--- src/rtl/riscv_fetch_stage.sv ---
// RV32I instruction-fetch stage: owns the PC, issues one-outstanding imem requests
// and holds the IF/ID pipeline register with a one-entry skid buffer for stalls.
//
// state | meaning
// FETCH | request at pc outstanding; accept data into IF/ID or skid
// HOLD  | skid holds a fetched instruction while IF/ID is stalled; no request
// DRAIN | redirected while a request was in flight; wait out and drop its data
module riscv_fetch_stage #(
    parameter logic [31:0] RESET_PC  = 32'h0000_0000,
    parameter logic [31:0] NOP_INSTR = 32'h0000_0013
) (
    input  logic        clk,
    input  logic        rst,
    output logic        imem_req,
    output logic [31:0] imem_addr,
    input  logic        imem_ready,
    input  logic [31:0] imem_rdata,
    input  logic        stall,
    input  logic        redirect_valid,
    input  logic [31:0] redirect_pc,
    output logic        if_id_valid,
    output logic [31:0] if_id_pc,
    output logic [31:0] if_id_instr,
    output logic [6:0]  if_id_opcode
);

    typedef enum logic [1:0] {FETCH, HOLD, DRAIN} state_t;

    state_t      state;
    state_t      state_nxt;
    logic [31:0] pc;
    logic [31:0] drain_addr;
    logic [31:0] skid_pc;
    logic [31:0] skid_instr;

    always_ff @(posedge clk) begin
        if (rst) state <= FETCH;
        else     state <= state_nxt;
    end

    // A redirect landing in DRAIN together with imem_ready still completes the drain.
    always_comb begin
        state_nxt = state;
        case (state)
            FETCH: begin
                if (redirect_valid)
                    state_nxt = imem_ready ? FETCH : DRAIN;
                else if (imem_ready && stall && if_id_valid)
                    state_nxt = HOLD;
            end
            HOLD:    if (redirect_valid || !stall) state_nxt = FETCH;
            DRAIN:   if (imem_ready) state_nxt = FETCH;
            default: state_nxt = FETCH;
        endcase
    end

    always_comb begin
        imem_req  = !rst && (state != HOLD);
        imem_addr = (state == DRAIN) ? drain_addr : pc;
    end

    always_ff @(posedge clk) begin
        if (rst) begin
            pc          <= RESET_PC;
            drain_addr  <= RESET_PC;
            skid_pc     <= 32'h0;
            skid_instr  <= NOP_INSTR;
            if_id_valid <= 1'b0;
            if_id_pc    <= 32'h0;
            if_id_instr <= NOP_INSTR;
        end else if (redirect_valid) begin
            pc          <= redirect_pc & ~32'h3;
            if_id_valid <= 1'b0;
            if_id_instr <= NOP_INSTR;
            if (state == FETCH && !imem_ready)
                drain_addr <= pc;
        end else begin
            case (state)
                FETCH: begin
                    if (imem_ready) begin
                        if (!stall || !if_id_valid) begin
                            if_id_valid <= 1'b1;
                            if_id_pc    <= pc;
                            if_id_instr <= imem_rdata;
                        end else begin
                            skid_pc    <= pc;
                            skid_instr <= imem_rdata;
                        end
                        pc <= pc + 32'd4;
                    end else if (!stall) begin
                        if_id_valid <= 1'b0;
                        if_id_instr <= NOP_INSTR;
                    end
                end
                HOLD: begin
                    if (!stall) begin
                        if_id_valid <= 1'b1;
                        if_id_pc    <= skid_pc;
                        if_id_instr <= skid_instr;
                    end
                end
                default: begin
                    if (!stall) begin
                        if_id_valid <= 1'b0;
                        if_id_instr <= NOP_INSTR;
                    end
                end
            endcase
        end
    end

    assign if_id_opcode = if_id_instr[6:0];

endmodule

--- config.mk ---
export PLATFORM = asap7
export DESIGN_NAME = riscv_fetch_stage
export DESIGN_NICKNAME = d
export VERILOG_FILES = /design/src/rtl/riscv_fetch_stage.sv
export SDC_FILE = /design/constraint.sdc
export NUM_CORES = 1
export LEC_CHECK = 0
export BUFFER_PORTS_ARGS = -buffer_cell BUFx2_ASAP7_75t_R
export CORE_ASPECT_RATIO = 0.6
export CORE_MARGIN = 1
export CORE_UTILIZATION = 60
export CORNER = BC
export DETAILED_ROUTE_END_ITERATION = 10
export PLACE_DENSITY_LB_ADDON = 0.25
export SLEW_MARGIN = 40
export SYNTH_ARGS = -nofsm -noshare
export SYNTH_HDL_FRONTEND = slang
export SYNTH_SLANG_ARGS = --single-unit
export TNS_END_PERCENT = 30
--- constraint.sdc ---
# times in ps, capacitances in fF
create_clock -name clk -period 580 [get_ports clk]
set_input_delay 29 -clock clk [delete_from_list [all_inputs] [get_ports clk]]
set_output_delay 29 -clock clk [all_outputs]
set_load 0.5 [all_outputs]
--- asap7_excerpts/config.mk ---
# From asap7/config.mk (excerpt)
# A value set with ?= is a default, which the design's own settings replace.
export DONT_USE_CELLS          = *x1p*_ASAP7* *xp*_ASAP7*
export DONT_USE_CELLS          += SDF* ICG*
export PLACE_DENSITY ?= 0.60
export MIN_ROUTING_LAYER       ?= M2
export MIN_CLK_ROUTING_LAYER   ?= M4
export MAX_ROUTING_LAYER       ?= M7
--- asap7_excerpts/tech.lef ---
# From asap7/lef/asap7_tech_1x_201209.lef (excerpt)
LAYER M2
  TYPE ROUTING ;
  DIRECTION HORIZONTAL ;
  WIDTH 0.018 ;
  PITCH 0.045 0.036 ;
END M2
LAYER M3
  TYPE ROUTING ;
  DIRECTION VERTICAL ;
  PITCH 0.036 ;
  WIDTH 0.018 ;
END M3
LAYER M4
  TYPE ROUTING ;
  DIRECTION HORIZONTAL ;
  PITCH 0.048 ;
  WIDTH 0.024 ;
END M4
LAYER M5
  TYPE ROUTING ;
  DIRECTION VERTICAL ;
  PITCH 0.048 ;
  WIDTH 0.024 ;
END M5
LAYER M6
  TYPE ROUTING ;
  DIRECTION HORIZONTAL ;
  PITCH 0.064 ;
  WIDTH 0.032 ;
END M6
LAYER M7
  TYPE ROUTING ;
  DIRECTION VERTICAL ;
  PITCH 0.064 ;
  WIDTH 0.032 ;
  TYPE ROUTING ;
  DIRECTION VERTICAL ;
END M7
# From asap7/lef/asap7sc7p5t_28_R_1x_220121a.lef (excerpt)
SITE asap7sc7p5t
  CLASS CORE ;
  SIZE 0.054 BY 0.270 ;
END asap7sc7p5t
--- asap7_excerpts/setRC.tcl ---
# From asap7/setRC.tcl (excerpt)
# Resistance in kohm and capacitance in fF, per um of wire. Final timing uses extracted values instead.
set_layer_rc -layer M2 -resistance 4.62311E-02 -capacitance 1.84542E-01
set_layer_rc -layer M3 -resistance 3.63251E-02 -capacitance 1.53955E-01
set_layer_rc -layer M4 -resistance 2.03083E-02 -capacitance 1.89434E-01
set_layer_rc -layer M5 -resistance 1.93005E-02 -capacitance 1.71593E-01
set_layer_rc -layer M6 -resistance 1.18619E-02 -capacitance 1.76146E-01
set_layer_rc -layer M7 -resistance 1.25311E-02 -capacitance 1.47030E-01
set_wire_rc -signal -resistance 3.23151E-02 -capacitance 1.73323E-01
set_wire_rc -clock -resistance 5.13971E-02 -capacitance 1.44549E-01
--- asap7_excerpts/cells.lib ---
/* An excerpt, not the whole library; the values are those that the flow read. It holds, for a
   selection of cell families, the type with the most instances after synthesis (run 1). It also
   covers part of the worst setup path after synthesis (run 1). Some of that path's arcs have their
   delay table, in full. The other tables are samples, cut to their first index points. Units and
   nominal conditions, the same in each file, are given once. Everything else is left out. */
/* asap7/lib/NLDM/asap7sc7p5t_INVBUF_RVT_FF_nldm_220122.lib.gz */
library (asap7sc7p5t_INVBUF_RVT_FF_nldm_211120) {
  delay_model : table_lookup;
  capacitive_load_unit (1,ff);
  leakage_power_unit : "1pW";
  time_unit : "1ps";
  voltage_unit : "1V";
  nom_temperature : 0;
  nom_voltage : 0.77;
  operating_conditions (PVT_0P77V_0C) {
    process : 1;
    temperature : 0;
    voltage : 0.77;
  }
  lu_table_template (delay_template_7x7_x1) {
    variable_1 : input_net_transition;
    variable_2 : total_output_net_capacitance;
  }
  cell (BUFx2_ASAP7_75t_R) {
    area : 0.0729;
    leakage_power () {
      value : 86.9786;
    }
    pin (Y) {
      direction : output;
      function : "A";
      max_capacitance : 92.16;
    }
    pin (A) {
      direction : input;
      capacitance : 0.577042;
    }
  }
  cell (BUFx6f_ASAP7_75t_R) {
    area : 0.1458;
    pin (Y) {
      direction : output;
      function : "A";
      max_capacitance : 184.32;
      timing () {
        related_pin : "A";
        timing_sense : positive_unate;
        timing_type : combinational;
        cell_fall (delay_template_7x7_x1) {
          index_1 ("5, 10, 20, 40, 80, 160, 320");
          index_2 ("2.88, 5.76, 11.52, 23.04, 46.08, 92.16, 184.32");
          values ( \
            "11.6621, 13.293, 16.0337, 20.8956, 30.1405, 48.369, 84.7359", \
            "13.3651, 14.9841, 17.745, 22.5971, 31.841, 50.0699, 86.4332", \
            "16.4406, 18.0847, 20.795, 25.6444, 34.9128, 53.1437, 89.5148", \
            "20.8547, 22.59, 25.426, 30.38, 39.6808, 57.9089, 94.2168", \
            "27.0463, 28.9333, 31.9833, 37.1106, 46.4456, 64.7215, 101.006", \
            "35.7222, 37.8226, 41.1084, 46.4533, 55.8543, 74.0139, 110.301", \
            "48.2373, 50.5824, 54.2681, 60.1279, 69.7688, 87.9994, 124.265" \
          );
        }
      }
    }
    pin (A) {
      direction : input;
      capacitance : 1.33316;
    }
  }
  cell (INVx1_ASAP7_75t_R) {
    area : 0.04374;
    leakage_power () {
      value : 32.6162;
    }
    pin (Y) {
      direction : output;
      function : "!A";
      max_capacitance : 46.08;
    }
    pin (A) {
      direction : input;
      capacitance : 0.683716;
    }
  }
}
/* asap7/lib/NLDM/asap7sc7p5t_OA_RVT_FF_nldm_211120.lib.gz */
library (asap7sc7p5t_OA_RVT_FF_nldm_211120) {
  cell (OA211x2_ASAP7_75t_R) {
    area : 0.11664;
    leakage_power () {
      value : 109.87;
    }
    pin (Y) {
      direction : output;
      function : "(A1 * B * C) + (A2 * B * C)";
      max_capacitance : 92.16;
    }
    pin (A1) {
      direction : input;
      capacitance : 0.541166;
    }
    pin (A2) {
      direction : input;
      capacitance : 0.570419;
    }
    pin (B) {
      direction : input;
      capacitance : 0.437017;
    }
    pin (C) {
      direction : input;
      capacitance : 0.447261;
    }
  }
}
/* asap7/lib/NLDM/asap7sc7p5t_SIMPLE_RVT_FF_nldm_211120.lib.gz */
library (asap7sc7p5t_SIMPLE_RVT_FF_nldm_250407) {
  lu_table_template (delay_template_7x7) {
    variable_1 : input_net_transition;
    variable_2 : total_output_net_capacitance;
  }
  cell (NAND2x1_ASAP7_75t_R) {
    area : 0.08748;
    cell_leakage_power : 73.0228;
    leakage_power () {
      value : 73.0228;
    }
    pin (Y) {
      direction : output;
      function : "(!A) + (!B)";
      max_capacitance : 46.08;
    }
    pin (A) {
      direction : input;
      capacitance : 1.07898;
    }
    pin (B) {
      direction : input;
      capacitance : 1.08055;
    }
  }
  cell (OR4x1_ASAP7_75t_R) {
    area : 0.10206;
    pin (Y) {
      direction : output;
      function : "(A) + (B) + (C) + (D)";
      max_capacitance : 46.08;
      timing () {
        related_pin : "A";
        timing_sense : positive_unate;
        timing_type : combinational;
        cell_fall (delay_template_7x7) {
          index_1 ("5, 10, 20, 40, 80, 160, 320");
          index_2 ("0.72, 1.44, 2.88, 5.76, 11.52, 23.04, 46.08");
          values ( \
            "21.6998, 24.5747, 29.284, 37.2037, 51.3206, 78.2612, 131.569", \
            "22.7491, 25.6279, 30.3266, 38.2458, 52.3677, 79.3021, 132.608", \
            "25.4538, 28.3186, 33.0125, 40.9382, 55.0602, 81.9959, 135.314", \
            "30.3312, 33.297, 38.0753, 46.0905, 60.2347, 87.1943, 140.498", \
            "37.6556, 40.5978, 45.3613, 53.4889, 67.9403, 95.1434, 148.431", \
            "48.9856, 52.0806, 56.9736, 65.1252, 79.5009, 106.748, 160.398", \
            "67.2928, 70.6477, 75.931, 84.2752, 98.6505, 125.812, 179.486" \
          );
        }
      }
    }
    pin (A) {
      direction : input;
      capacitance : 0.65693;
    }
    pin (B) {
      direction : input;
      capacitance : 0.613645;
    }
    pin (C) {
      direction : input;
      capacitance : 0.612334;
    }
    pin (D) {
      direction : input;
      capacitance : 0.630443;
    }
  }
}
/* asap7/lib/NLDM/asap7sc7p5t_SEQ_RVT_FF_nldm_220123.lib */
library (asap7sc7p5t_SEQ_RVT_FF_nldm_220123) {
  lu_table_template (delay_template_7x7) {
    variable_1 : input_net_transition;
    variable_2 : total_output_net_capacitance;
  }
  power_lut_template (passive_power_template_7x1) {
    variable_1 : input_transition_time;
  }
  cell (DFFHQNx1_ASAP7_75t_R) {
    area : 0.2916;
    leakage_power () {
      value : 150.698;
    }
    pin (QN) {
      direction : output;
      function : "IQN";
      max_capacitance : 46.08;
      timing () {
        related_pin : "CLK";
        timing_sense : non_unate;
        timing_type : rising_edge;
        cell_fall (delay_template_7x7) {
          index_1 ("5, 10, 20, 40, 80, 160, 320");
          index_2 ("0.72, 1.44, 2.88, 5.76, 11.52, 23.04, 46.08");
          values ( \
            "32.221, 35.789, 41.5655, 50.4255, 65.2031, 92.4605, 145.878", \
            "33.746, 37.3171, 43.095, 51.954, 66.7169, 93.9906, 147.409", \
            "36.461, 40.0331, 45.8049, 54.6668, 69.46, 96.7046, 150.123", \
            "40.3932, 43.9543, 49.7248, 58.5865, 73.3693, 100.627, 154.045", \
            "45.564, 49.1282, 54.8955, 63.7651, 78.5317, 105.809, 159.231", \
            "52.3004, 55.8437, 61.6145, 70.4879, 85.2735, 112.537, 165.966", \
            "60.604, 64.1543, 69.9242, 78.7897, 93.5819, 120.861, 174.31" \
          );
        }
      }
    }
    pin (CLK) {
      direction : input;
      capacitance : 0.52201;
      internal_power () {
        when : "(!D * !QN)";
        fall_power (passive_power_template_7x1) {
          index_1 ("5, 10, 20");
          values ( \
            "0.729938, 0.724046, 0.718802" \
          );
        }
      }
    }
    pin (D) {
      direction : input;
      capacitance : 0.62135;
    }
    ff (IQN,IQNN) {
      clocked_on : "CLK";
      next_state : "!D";
    }
  }
}
# == After elaboration in Yosys (flattened, before gate mapping) ==
# Index checks and enable logic that the tools add are counted.
# word_totals
register_bits,195
latchBits,0
mem_bits_rw,0
mem_bits_ro,0
input_bits,69
word_cells,68
memories,0
# op_classes
n_addsub,1
multipliers,0
div,0
order_cmp,0
eq_ne,10
n_shift,0
muxes,24
bitwise_logic,2
n_reduce_logical,22
# ops
operator,count
32-bit 2-to-1 mux,11
32-bit case mux with 2 select lines,2
"32-bit by 3-bit adder with 32-bit output, second input constant",1
2-bit 2-to-1 mux,5
"2-bit != test, second input constant",4
2-bit AND reduction,4
2-bit case mux with 3 select lines,1
2-bit nonzero test,3
5-bit AND reduction,1
1-bit logical AND,4
1-bit logical NOT,4
1-bit 2-to-1 mux,4
"2-bit by 1-bit != test with 1-bit output, second input constant",2
4-bit AND reduction,1
"3-bit by 2-bit != test with 1-bit output, second input constant",1
"3-bit != test, second input constant",1
3-bit AND reduction,1
"2-bit by 1-bit == test with 1-bit output, second input constant",1
"2-bit == test, second input constant",1
2-bit logical NOT,1
1-bit logical OR,2
1-bit NOT,2
1-bit case mux with 2 select lines,1
2-bit OR reduction,1

# == Longest topological paths before layout ==
# Gate-level depths: netlist (run 1).
# depth
ltp_word,5
depth_mapped,8
ltp_nobuf,5

# == Worst setup path after synthesis (run 1) ==
# Ideal clock, no wire load.
# synth_path
path_kind,register -> register
from,reg pc[4]
to,reg pc[24]
setup_time_ps,14.1
arrival_ps,215.6
slack_ps,350.3
path_stages_with_launch,8
n_path_buf,2
synth_period_minus_slack_ps,229.7
path_cell_list,DFFHQNx1 OR5x1 BUFx6f OR4x1 BUFx6f OR2x2 OR5x1 NAND3x1
# synth_between
elab_chain_cells,4
# synth_lines
element,line_no,source
start: declaration,31,logic [31:0] pc;
start signal: assignment,72,pc <= redirect_pc & ~32'h3;
start signal: assignment,89,pc <= pc + 32'd4;
32-bit by 3-bit adder with 32-bit output,89,
32-bit 2-to-1 mux,80,if (imem_ready) begin
32-bit 2-to-1 mux,78,case (state)
32-bit 2-to-1 mux,71,end else if (redirect_valid) begin
# Every way passes these cells. The select of a mux whose other input is x is not followed.
# A chain may end at the register's enable or synchronous reset.

# == Worst setup path after layout (run 1) ==
# layout_path
from,in redirect_valid
to,reg skid_instr[25]
# layout_between
elab_chain_cells,2
# layout_lines
element,line_no,source
start: declaration,19,"input logic redirect_valid,"
1-bit NOT (no line),-,
4-bit AND reduction (no line),-,
end signal: assignment,87,skid_instr <= imem_rdata;
end: declaration,34,logic [31:0] skid_instr;
# Every way passes these cells.

# == The excerpt's cells in the synthesized netlist (run 1) ==
# synth_cells_by_type
lib_cell,count,area_um2
DFFHQNx1,187,54.529
NAND2x1,171,14.959
OA211x2,125,14.580
INVx1,109,4.768
BUFx2,105,7.654
OR4x1,19,1.939
BUFx6f,2,0.292
types not in the excerpt (21),340,38.112
all cells,1058,136.833

# == Worst setup path after synthesis (run 1), arc by arc ==
# Ideal clock, no wire load.
# synth_path_start
path_kind,register -> register
launch_clock_arrival_ps,0.0
# synth_path_arcs
lib_cell,pins,edge_in_out,input_slew_ps,fanout,load_cap_fF,arc_delay_ps,t_out_ps
DFFHQNx1,CLK -> QN,rise -> fall,0.0,6,4.67,45.5,45.5
OR5x1,C -> Y,fall -> fall,33.1,1,1.33,37.3,82.9
BUFx6f,A -> Y,fall -> fall,15.0,10,6.14,16.7,99.6
OR4x1,A -> Y,fall -> fall,8.8,4,3.08,30.6,130.2
BUFx6f,A -> Y,fall -> fall,21.7,10,7.91,19.5,149.7
OR2x2,B -> Y,fall -> fall,10.5,3,2.20,19.2,168.8
OR5x1,D -> Y,fall -> fall,10.1,1,1.34,34.7,203.5
NAND3x1,B -> Y,fall -> rise,14.8,1,0.62,12.0,215.6
# synth_capture
arrival_ps,215.6
t_required_ps,565.9
slack_ps,350.3

==> results.toml, run 1 <==
[status]
status = "complete, no violations"

[die]
die_h_um = 13.7
die_w_um = 21.5
die_area_sq_um = 294
initial_core_util_pct = 60.6
design.core.area_sq_um = 226
rows = 43
io_pins = 174

[setup_path]
worst_setup_path_start_kind = "input pin"
cp.required_ps = 629
crit_path_max_fanout = 92
r2r_start = "state[0]"
cp-end-kind = "register"
arrival_ps = 440
worst_r2r_path_depth = 6
r2r-end = "skid_instr[25]"
r2r_setup_slack_ps = 194
path_class = "in -> reg"

[sta]
max_freq_ghz = 2.56
layout_setup_ws_ps = 190
setup_viol = 0
fin_crit_ps = 390
worst_slew_margin_rel_pct = 43.9
timing.final.crit_share_pct = 67.3
hold_viol = 0
worst_pin_slew_ps = 179
finalSetupTns_ps = 0
rsz0062_at_grt = "no"
skew_ps = 5.03
slew_violations = 0

[place]
dp_slack_ps = 162
gp_congestion = 0.562
dp_hpwl_mm = 1.88
port_buffers = 167

[clock_network]
htree_levels = 4
numCtsBuffers = 17
cts_resized = 0
clk_path_buf_depth = 2
tritoncts = "done"
cts-root-buf = "BUFx4"
clkTransAtPathRegs_ps = 14
clock_sinks = 187
clock_latency_ps = 64

[power_and_ir_drop]
power_leakage_uw = 0.0972
powerDensity_nw_per_um2 = 8230
ir_drop_mv = 3.66

[grt]
grt_pass1_vias = 9621
grt_pass1_wl_mm = 4.67
grt_max_degree = 93
grt_util_all_layers_pct = 12.1
gr-total-overflow = 0

[routing]
wl_m3_mm = 1.33
routed_wl_mm = 3.00
dr_total_vias = 10400
route.top_layer_used = "M5"
wl_per_cell_um = 2.23
drt-initial-drc-count = 247
dr.pass1.iters = 4
drc_errors = 0
wl_m4_um = 376
detail-route-antenna-nets = 0
wl_m2_mm = 1.19
viasPerCell = 7.74

[logic_synthesis]
synth_comb_area_leader = "compound AO/OA/AOI/OAI gates"
syn_inst = 1058
ys_seq_area_share_pct = 39.9
synthSimpleGateAreaFrac_pct = 20.2
ys_async_sr_fraction_pct = 0
yosysWarnings = 1
ys_top_cells_by_count = "DFFHQNx1 (187), NAND2x1 (171), OA211x2 (125)"
ys_seq_elements = 187
avgSynthCellArea_sq_um = 0.129
synth_top_area_share_pct = 39.9
syn_area_sq_um = 137
ys_top_cells_by_area = "DFFHQNx1 (40%), NAND2x1 (11%), OA211x2 (11%), BUFx2 (5.6%), OA21x2 (5.2%)"
synth-main-ff-cell = "DFFHQNx1"
synth_fa_ha_area_share_pct = 0
synth_xor_area_share_pct = 1.29
synth_top_area_cell = "DFFHQNx1"
yosysMostFrequentCell = "DFFHQNx1"
synth_cell_type_count = 28
synth-compound-area-share_pct = 29.2

[layout]
final_nets = 1315
layout-drive-gt1-share_pct = 46.1
finish.utilization_pct = 70.2
antenna_cells = 0
fillers = 1157
area.growth.synth_to_final_pct = 15.8

[min_path]
hp-class = "in -> reg"
min_path_cells = 4
hold_end = "pc[7]"
hold_start = "redirect_pc[7]"

[job]
drv_cap = 0
==> power breakdown <==
group          leakage, uW  internal, uW  switching, uW  total [uW]
Sequential          0.0302           538           33.5         572
Combinational       0.0612           136            121         257
Clock              0.00587           287            188         475
Total               0.0972           961            343        1300
==> worst max-delay path, cell delays in order <==
cell	delay, ps
BUFx2	63
INVx1	77
OA211x2	55
AO21x2	50
BUFx6f	49
NAND2x1	27
OA211x2	24
==> stage by stage <==
step,std cells,total power [uW],cell area [sq um],hold slack (ps)
after global routing,1345,1330,158,0.0275
after detailed placement,1217,827,145,40.1
after CTS,1342,1300,158,0.0819
final,1345,1300,158,1.55
after global placement,1215,825,145,40.3
after floorplan,1061,777,137,39.0
==> final cells by class <==
type | count | area (sq um) | share of cell area [%]
flip-flops and latches | 187 | 54.5 | 34.4
multi-input cells | 653 | 69.6 | 43.9
tie cells | 4 | 0.175 | 0.110
well taps | 86 | 2.51 | 1.58
clock buffers | 28 | 5.88 | 3.71
inverters | 109 | 4.78 | 3.02
clock inverters | 4 | 0.350 | 0.221
repair buffers | 274 | 20.6 | 13.0
==> how the worst max path moves through the flow <==
stage | start | to | slack [ps] | depth (start not counted)
2_1_floorplan | pc[4] | pc[24] | 350 | 7
3_3_place_gp | redirect_valid | skid_pc[10] | 166 | 7
3_5_place_dp | redirect_valid | skid_instr[27] | 162 | 7
4_1_cts | state[0] | imem_req | 222 | 5
5_1_grt | redirect_valid | skid_instr[25] | 186 | 7
6_report | redirect_valid | skid_instr[25] | 190 | 7
==> placed cells by master, fill, tap and decap left out, drive strengths merged, types with 6 or more instances in the layout <==
cell type and instances:
AOI211 30, OR2 11, OAI22 29, OA211 125
OR3 18, OR5 8, DFFHQN 187, BUF 302
OAI21 9, INV 113, XNOR2 11, NOR2 18
NAND2 171, AND2 47, AO22 12, OR4 19
AND3 6, AO21 43, OA21 70, AO32 14
==> per-layer routing <==
metal  up-vias  track usage, %
M3         728            21.8
M4         126            4.00
M1        4006               -
M7           -               0
M6           0               0
M5           0            3.27
M2        5548            30.6
==> logic make-up after synthesis <==
group,Yosys count
AO/OA/AOI/OAI,336
XOR/XNOR,11
buffers and inverters,217
flip-flops,187
other,1
AND/OR/NAND/NOR,306
==> timing repair <==
action                    in CTS  in global routing
setup buffers                  0                  0
hold buffers                  93                  3
hold endpoints to repair      63                  3
==> flip-flops by register name, indices dropped and copies added (netlist names) <==
name / cells
pc: 30
drain_addr: 30
skid_instr: 32
state: 2
skid_pc: 30
if_id_instr: 32
if_id_valid: 1
if_id_pc: 30
Note: power is estimated with default switching activity, not from simulation.
==> run 2, diff against run 1 <==
--- a/config.mk
+++ b/config.mk
@@ -8,7 +8,7 @@
 export BUFFER_PORTS_ARGS = -buffer_cell BUFx2_ASAP7_75t_R
 export CORE_ASPECT_RATIO = 0.6
 export CORE_MARGIN = 1
-export CORE_UTILIZATION = 60
+export CORE_UTILIZATION = 52
 export CORNER = BC
 export DETAILED_ROUTE_END_ITERATION = 10
 export PLACE_DENSITY_LB_ADDON = 0.25
==> constraint.sdc (replaced) <==
# times in ps, capacitances in fF
create_clock -name clk -period 340 [get_ports clk]
set_input_delay 17 -clock clk [delete_from_list [all_inputs] [get_ports clk]]
set_output_delay 17 -clock clk [all_outputs]
set_load 0.5 [all_outputs]
==> results.toml, run 2 (synthesis gave the netlist of run 1 again) <==
[status]
status = "complete, no violations"

[setup_path]
cp-end-kind = "output port"
crit_path_max_fanout = 39
path_class = "reg -> out"
arrival_ps = 297
cp.required_ps = 323
worst_setup_path_start_kind = "register"

[power_and_ir_drop]
finalPower_uw = 2190
switchingPower_uw = 589
internal_power_uw = 1600
power.share.switching_pct = 26.9
ir_drop_mv = 5.39
power_frac_seq_pct = 44.5
pwr-share-comb_pct = 21.3
powerDensity_nw_per_um2 = 13300
power_leakage_uw = 0.101
clkPwrFrac_pct = 34.2

[sta]
max_freq_ghz = 3.18
setup_viol = 0
rsz0062_at_grt = "no"
fin_crit_ps = 314
timing.final.crit_share_pct = 92.5
worst_pin_slew_ps = 159
hold_viol = 0
finalSetupTns_ps = 0
whs_ps = 2.39
slew_violations = 0
skew_ps = 3.85
worst_slew_margin_rel_pct = 50.4

[layout]
area.growth.synth_to_final_pct = 20.5
final_nets = 1409
multi_input_area_sq_um = 69.5
layout_common_cells = "BUFx2 (347), DFFHQNx1 (187), NAND2x1 (170)"
fillers = 1352
seq_area_sq_um = 54.5
finish.utilization_pct = 63.5
layout_commonest_cell = "BUFx2"
reg_top3 = "if_id_instr x32, skid_instr x32"
finalInstanceArea_sq_um = 165
layout-drive-gt1-share_pct = 49.6
antenna_cells = 0

[routing]
drc_errors = 0
routed_wl_mm = 3.07
wl_m2_mm = 1.29
viasPerCell = 7.35
wl_m3_mm = 1.36
drt-initial-drc-count = 243
dr_total_vias = 10600
detail-route-antenna-nets = 0
dr.pass1.iters = 4
wl_per_cell_um = 2.13
wl_m4_um = 302

[grt]
gr-total-overflow = 0
grt_util_all_layers_pct = 11.2
grt_pass1_vias = 9898
grt_max_degree = 70
grt_pass1_wl_mm = 4.87

[clock_network]
tritoncts = "done"
clock_latency_ps = 64
clk_path_buf_depth = 2
clock_sinks = 187
cts-root-buf = "BUFx4"
cts_resized = 0
htree_levels = 4
clkTransAtPathRegs_ps = 15
numCtsBuffers = 17

[die]
initial_core_util_pct = 52.7
io_pins = 174
die_h_um = 14.6
design.core.area_sq_um = 260
rows = 46
die_w_um = 22.9
die_area_sq_um = 334

[min_path]
hp-class = "in -> reg"

[job]
drv_cap = 0

[place]
port_buffers = 167
gp_congestion = 0.534
dp_hpwl_mm = 1.96
placed_cell_area_sq_um = 146
[run 2: changes by cell type in the layout (fill, tap and decap cells not counted), moves of 2 or more]
cell | before | now
BUFx3 | 7 | 15
BUFx6f | 2 | 7
INVx3 | 2 | 4
BUFx2 | 263 | 347
BUFx12f | 2 | 0
[run 2: path summary, 6_finish.rpt]
kind                                      start            end  slack (ps)  depth (start not counted)
worst max-delay path                   state[1]  imem_addr[10]          26                          7
worst min-delay path            redirect_pc[28]         pc[28]           2                          5
worst max register to register            pc[4]         pc[31]          56                          5
worst min register to register     if_id_pc[17]   if_id_pc[17]          40                          1
[run 2: timing repair]
item,4_1_cts,5_1_grt
hold buffers,172,7
hold endpoints to repair,96,7
setup endpoints to repair,0,0
setup buffers,0,0
[run 2: per-layer routing]
| metal | GRT usage [%] | up-vias | part of all wire, % |
|---|---|---|---|
| M7 | 0 | - | 0 |
| M6 | 0 | 0 | 0 |
| M5 | 3.33 | 0 | 3.8 |
| M4 | 3.35 | 131 | 9.8 |
| M3 | 20.5 | 651 | 44 |
| M2 | 27.8 | 5641 | 42 |
| M1 | - | 4194 | - |
[run 2: critical path, cell delays in order, from the launching register on]
cell	delay, ps
DFFHQNx1	55
BUFx3	30
INVx1	16
AND2x2	38
BUFx6f	34
NAND2x1	16
OA21x2	17
BUFx2	12
[run 2: power groups by stage]
| stage | registers [uW] | logic, uW | clock network (uW) |
|---|---|---|---|
| after floorplan | 989 | 336 | 0 |
| after global placement | 999 | 409 | 0 |
| after detailed placement | 1000 | 411 | 0 |
| after CTS | 975 | 464 | 756 |
| after global routing | 978 | 489 | 782 |
| final | 975 | 466 | 750 |
[run 2: area by class of cell]
class,instances,area share [%]
Multi-Input combinational cell,653,42.1
Sequential cell,187,33.1
Timing Repair Buffer,368,16.7
Clock buffer,26,3.13
Inverter,109,2.90
Tap cell,92,1.63
Clock inverter,6,0.309
Tie cell,4,0.106
[run 2: per-stage QoR]
| step | instances | setup WS [ps] |
|---|---|---|
| 6_report | 1445 | 25.7 |
| 3_5_place_dp | 1234 | 61.2 |
| 5_1_grt | 1445 | 10.6 |
| 4_1_cts | 1438 | 24.6 |
| 2_1_floorplan | 1061 | 110 |
| 3_3_place_gp | 1234 | 62.9 |
==> run 3, diff against run 2 <==
--- a/config.mk
+++ b/config.mk
@@ -11,6 +11,7 @@
 export CORE_UTILIZATION = 52
 export CORNER = BC
 export DETAILED_ROUTE_END_ITERATION = 10
+export GPL_TIMING_DRIVEN = 0
 export PLACE_DENSITY_LB_ADDON = 0.25
 export SLEW_MARGIN = 40
 export SYNTH_ARGS = -nofsm -noshare
==> results.toml, run 3 (synthesis gave the netlist of run 1 again) <==
[routing]
viasPerCell = 7.55
drc_errors = 0
detail-route-antenna-nets = 0
wl_per_cell_um = 2.31
drt-initial-drc-count = 295
dr_total_vias = 11500
routed_wl_mm = 3.53
dr.pass1.iters = 4

[grt]
gr-total-overflow = 0
grt_max_degree = 17
grt_pass1_vias = 10700
grt_util_all_layers_pct = 12.8
grt_pass1_wl_mm = 5.41

[layout]
reg_top3 = "if_id_instr x32, skid_instr x32"
final_nets = 1490
layout_common_cells = "BUFx2 (447), DFFHQNx1 (187), NAND2x1 (171)"
stdcell_count = 1526
antenna_cells = 0
layout-drive-gt1-share_pct = 52.2
layout_commonest_cell = "BUFx2"
area.growth.synth_to_final_pct = 25.0

[setup_path]
path_class = "reg -> out"
cp-end-kind = "output port"
arrival_ps = 261
r2r_setup_slack_ps = 80
worst_r2r_path_depth = 7
r2r_start = "pc[4]"
cp.required_ps = 323
r2r-end = "pc[31]"
worst_setup_path_start_kind = "register"
crit_path_max_fanout = 10

[power_and_ir_drop]
powerDensity_nw_per_um2 = 13500
power_leakage_uw = 0.107
ir_drop_mv = 6.70

[min_path]
min_path_cells = 6
hold_start = "imem_rdata[30]"
hold_end = "if_id_instr[30]"
hp-class = "in -> reg"

[sta]
rsz0062_at_grt = "no"
timing.final.crit_share_pct = 81.7
whs_ps = 2.56
fin_crit_ps = 278
setup_viol = 0
skew_ps = 4.57
hold_viol = 0
finalSetupTns_ps = 0
slew_violations = 0
max_freq_ghz = 3.60
layout_setup_ws_ps = 62.3
worst_pin_slew_ps = 59.7
worst_slew_margin_rel_pct = 81.3

[clock_network]
clkTransAtPathRegs_ps = 18
htree_levels = 4
clock_sinks = 187
cts_resized = 0
numCtsBuffers = 17
clock_latency_ps = 64
clk_path_buf_depth = 2
tritoncts = "done"
holdBufCountCts = 173
cts_setup_buffers = 0
cts-root-buf = "BUFx4"

[place]
dp_slack_ps = 96.2
port_buffers = 165
gp_congestion = 0.577
dp_hpwl_mm = 2.52
placedCellCount = 1318

[die]
die_h_um = 14.6
design.core.area_sq_um = 260
die_w_um = 22.9
io_pins = 174
die_area_sq_um = 334
rows = 46
initial_core_util_pct = 52.7

[status]
status = "complete, no violations"

[job]
drv_cap = 0
run 3: worst max path at each step:
stage                   from       endpoint  slack (ps)  cells past startpoint
global placement       pc[4]         pc[31]          97                      6
global route        state[1]   imem_addr[2]          53                      7
detailed placement     pc[4]         pc[31]          96                      6
floorplan              pc[4]         pc[24]         110                      7
CTS                 state[1]   imem_addr[2]          62                      7
finish              state[1]  imem_addr[10]          62                      7
run 3: routing by layer:
layer,vias up,wire length [um],GRT usage (%)
M1,4356,-,-
M2,6155,1430,31.7
M3,864,1540,23.5
M4,143,432,3.66
M5,0,124,3.54
M6,0,0,0
M7,-,0,0
run 3: worst max-delay path, cell delays in order (launching register included):
cell      delay (ps)
DFFHQNx1          36
BUFx2             24
INVx1             16
AND2x2            21
BUFx2             27
BUFx2             32
OA21x2            22
BUFx2             13
run 3: power breakdown:
part / switching (uW) / internal [uW] / total, uW
Sequential: 51.1 / 919 / 970
Combinational: 233 / 261 / 494
Clock: 322 / 517 / 839
Total: 606 / 1700 / 2300
run 3: cell type report:
cell class                      instances  area [sq um]
Sequential cell                       187          54.5
Buffer                                108          8.06
Inverter                              109          4.77
Tap cell                               92          2.68
Clock inverter                          4         0.321
Fill cell                            1380          88.6
Timing Repair Buffer                  341          24.9
Tie cell                                4         0.175
Clock buffer                           28          6.15
Multi-Input combinational cell        653          69.4
run 3: metrics by stage:
step / total power [uW] / utilization, % / instance area (sq um)
6_report: 2300 / 65.9 / 171
5_1_grt: 2350 / 65.9 / 171
4_1_cts: 2300 / 65.8 / 171
3_5_place_dp: 1440 / 58.4 / 152
3_3_place_gp: 1430 / 58.4 / 152
2_1_floorplan: 1330 / - / 137
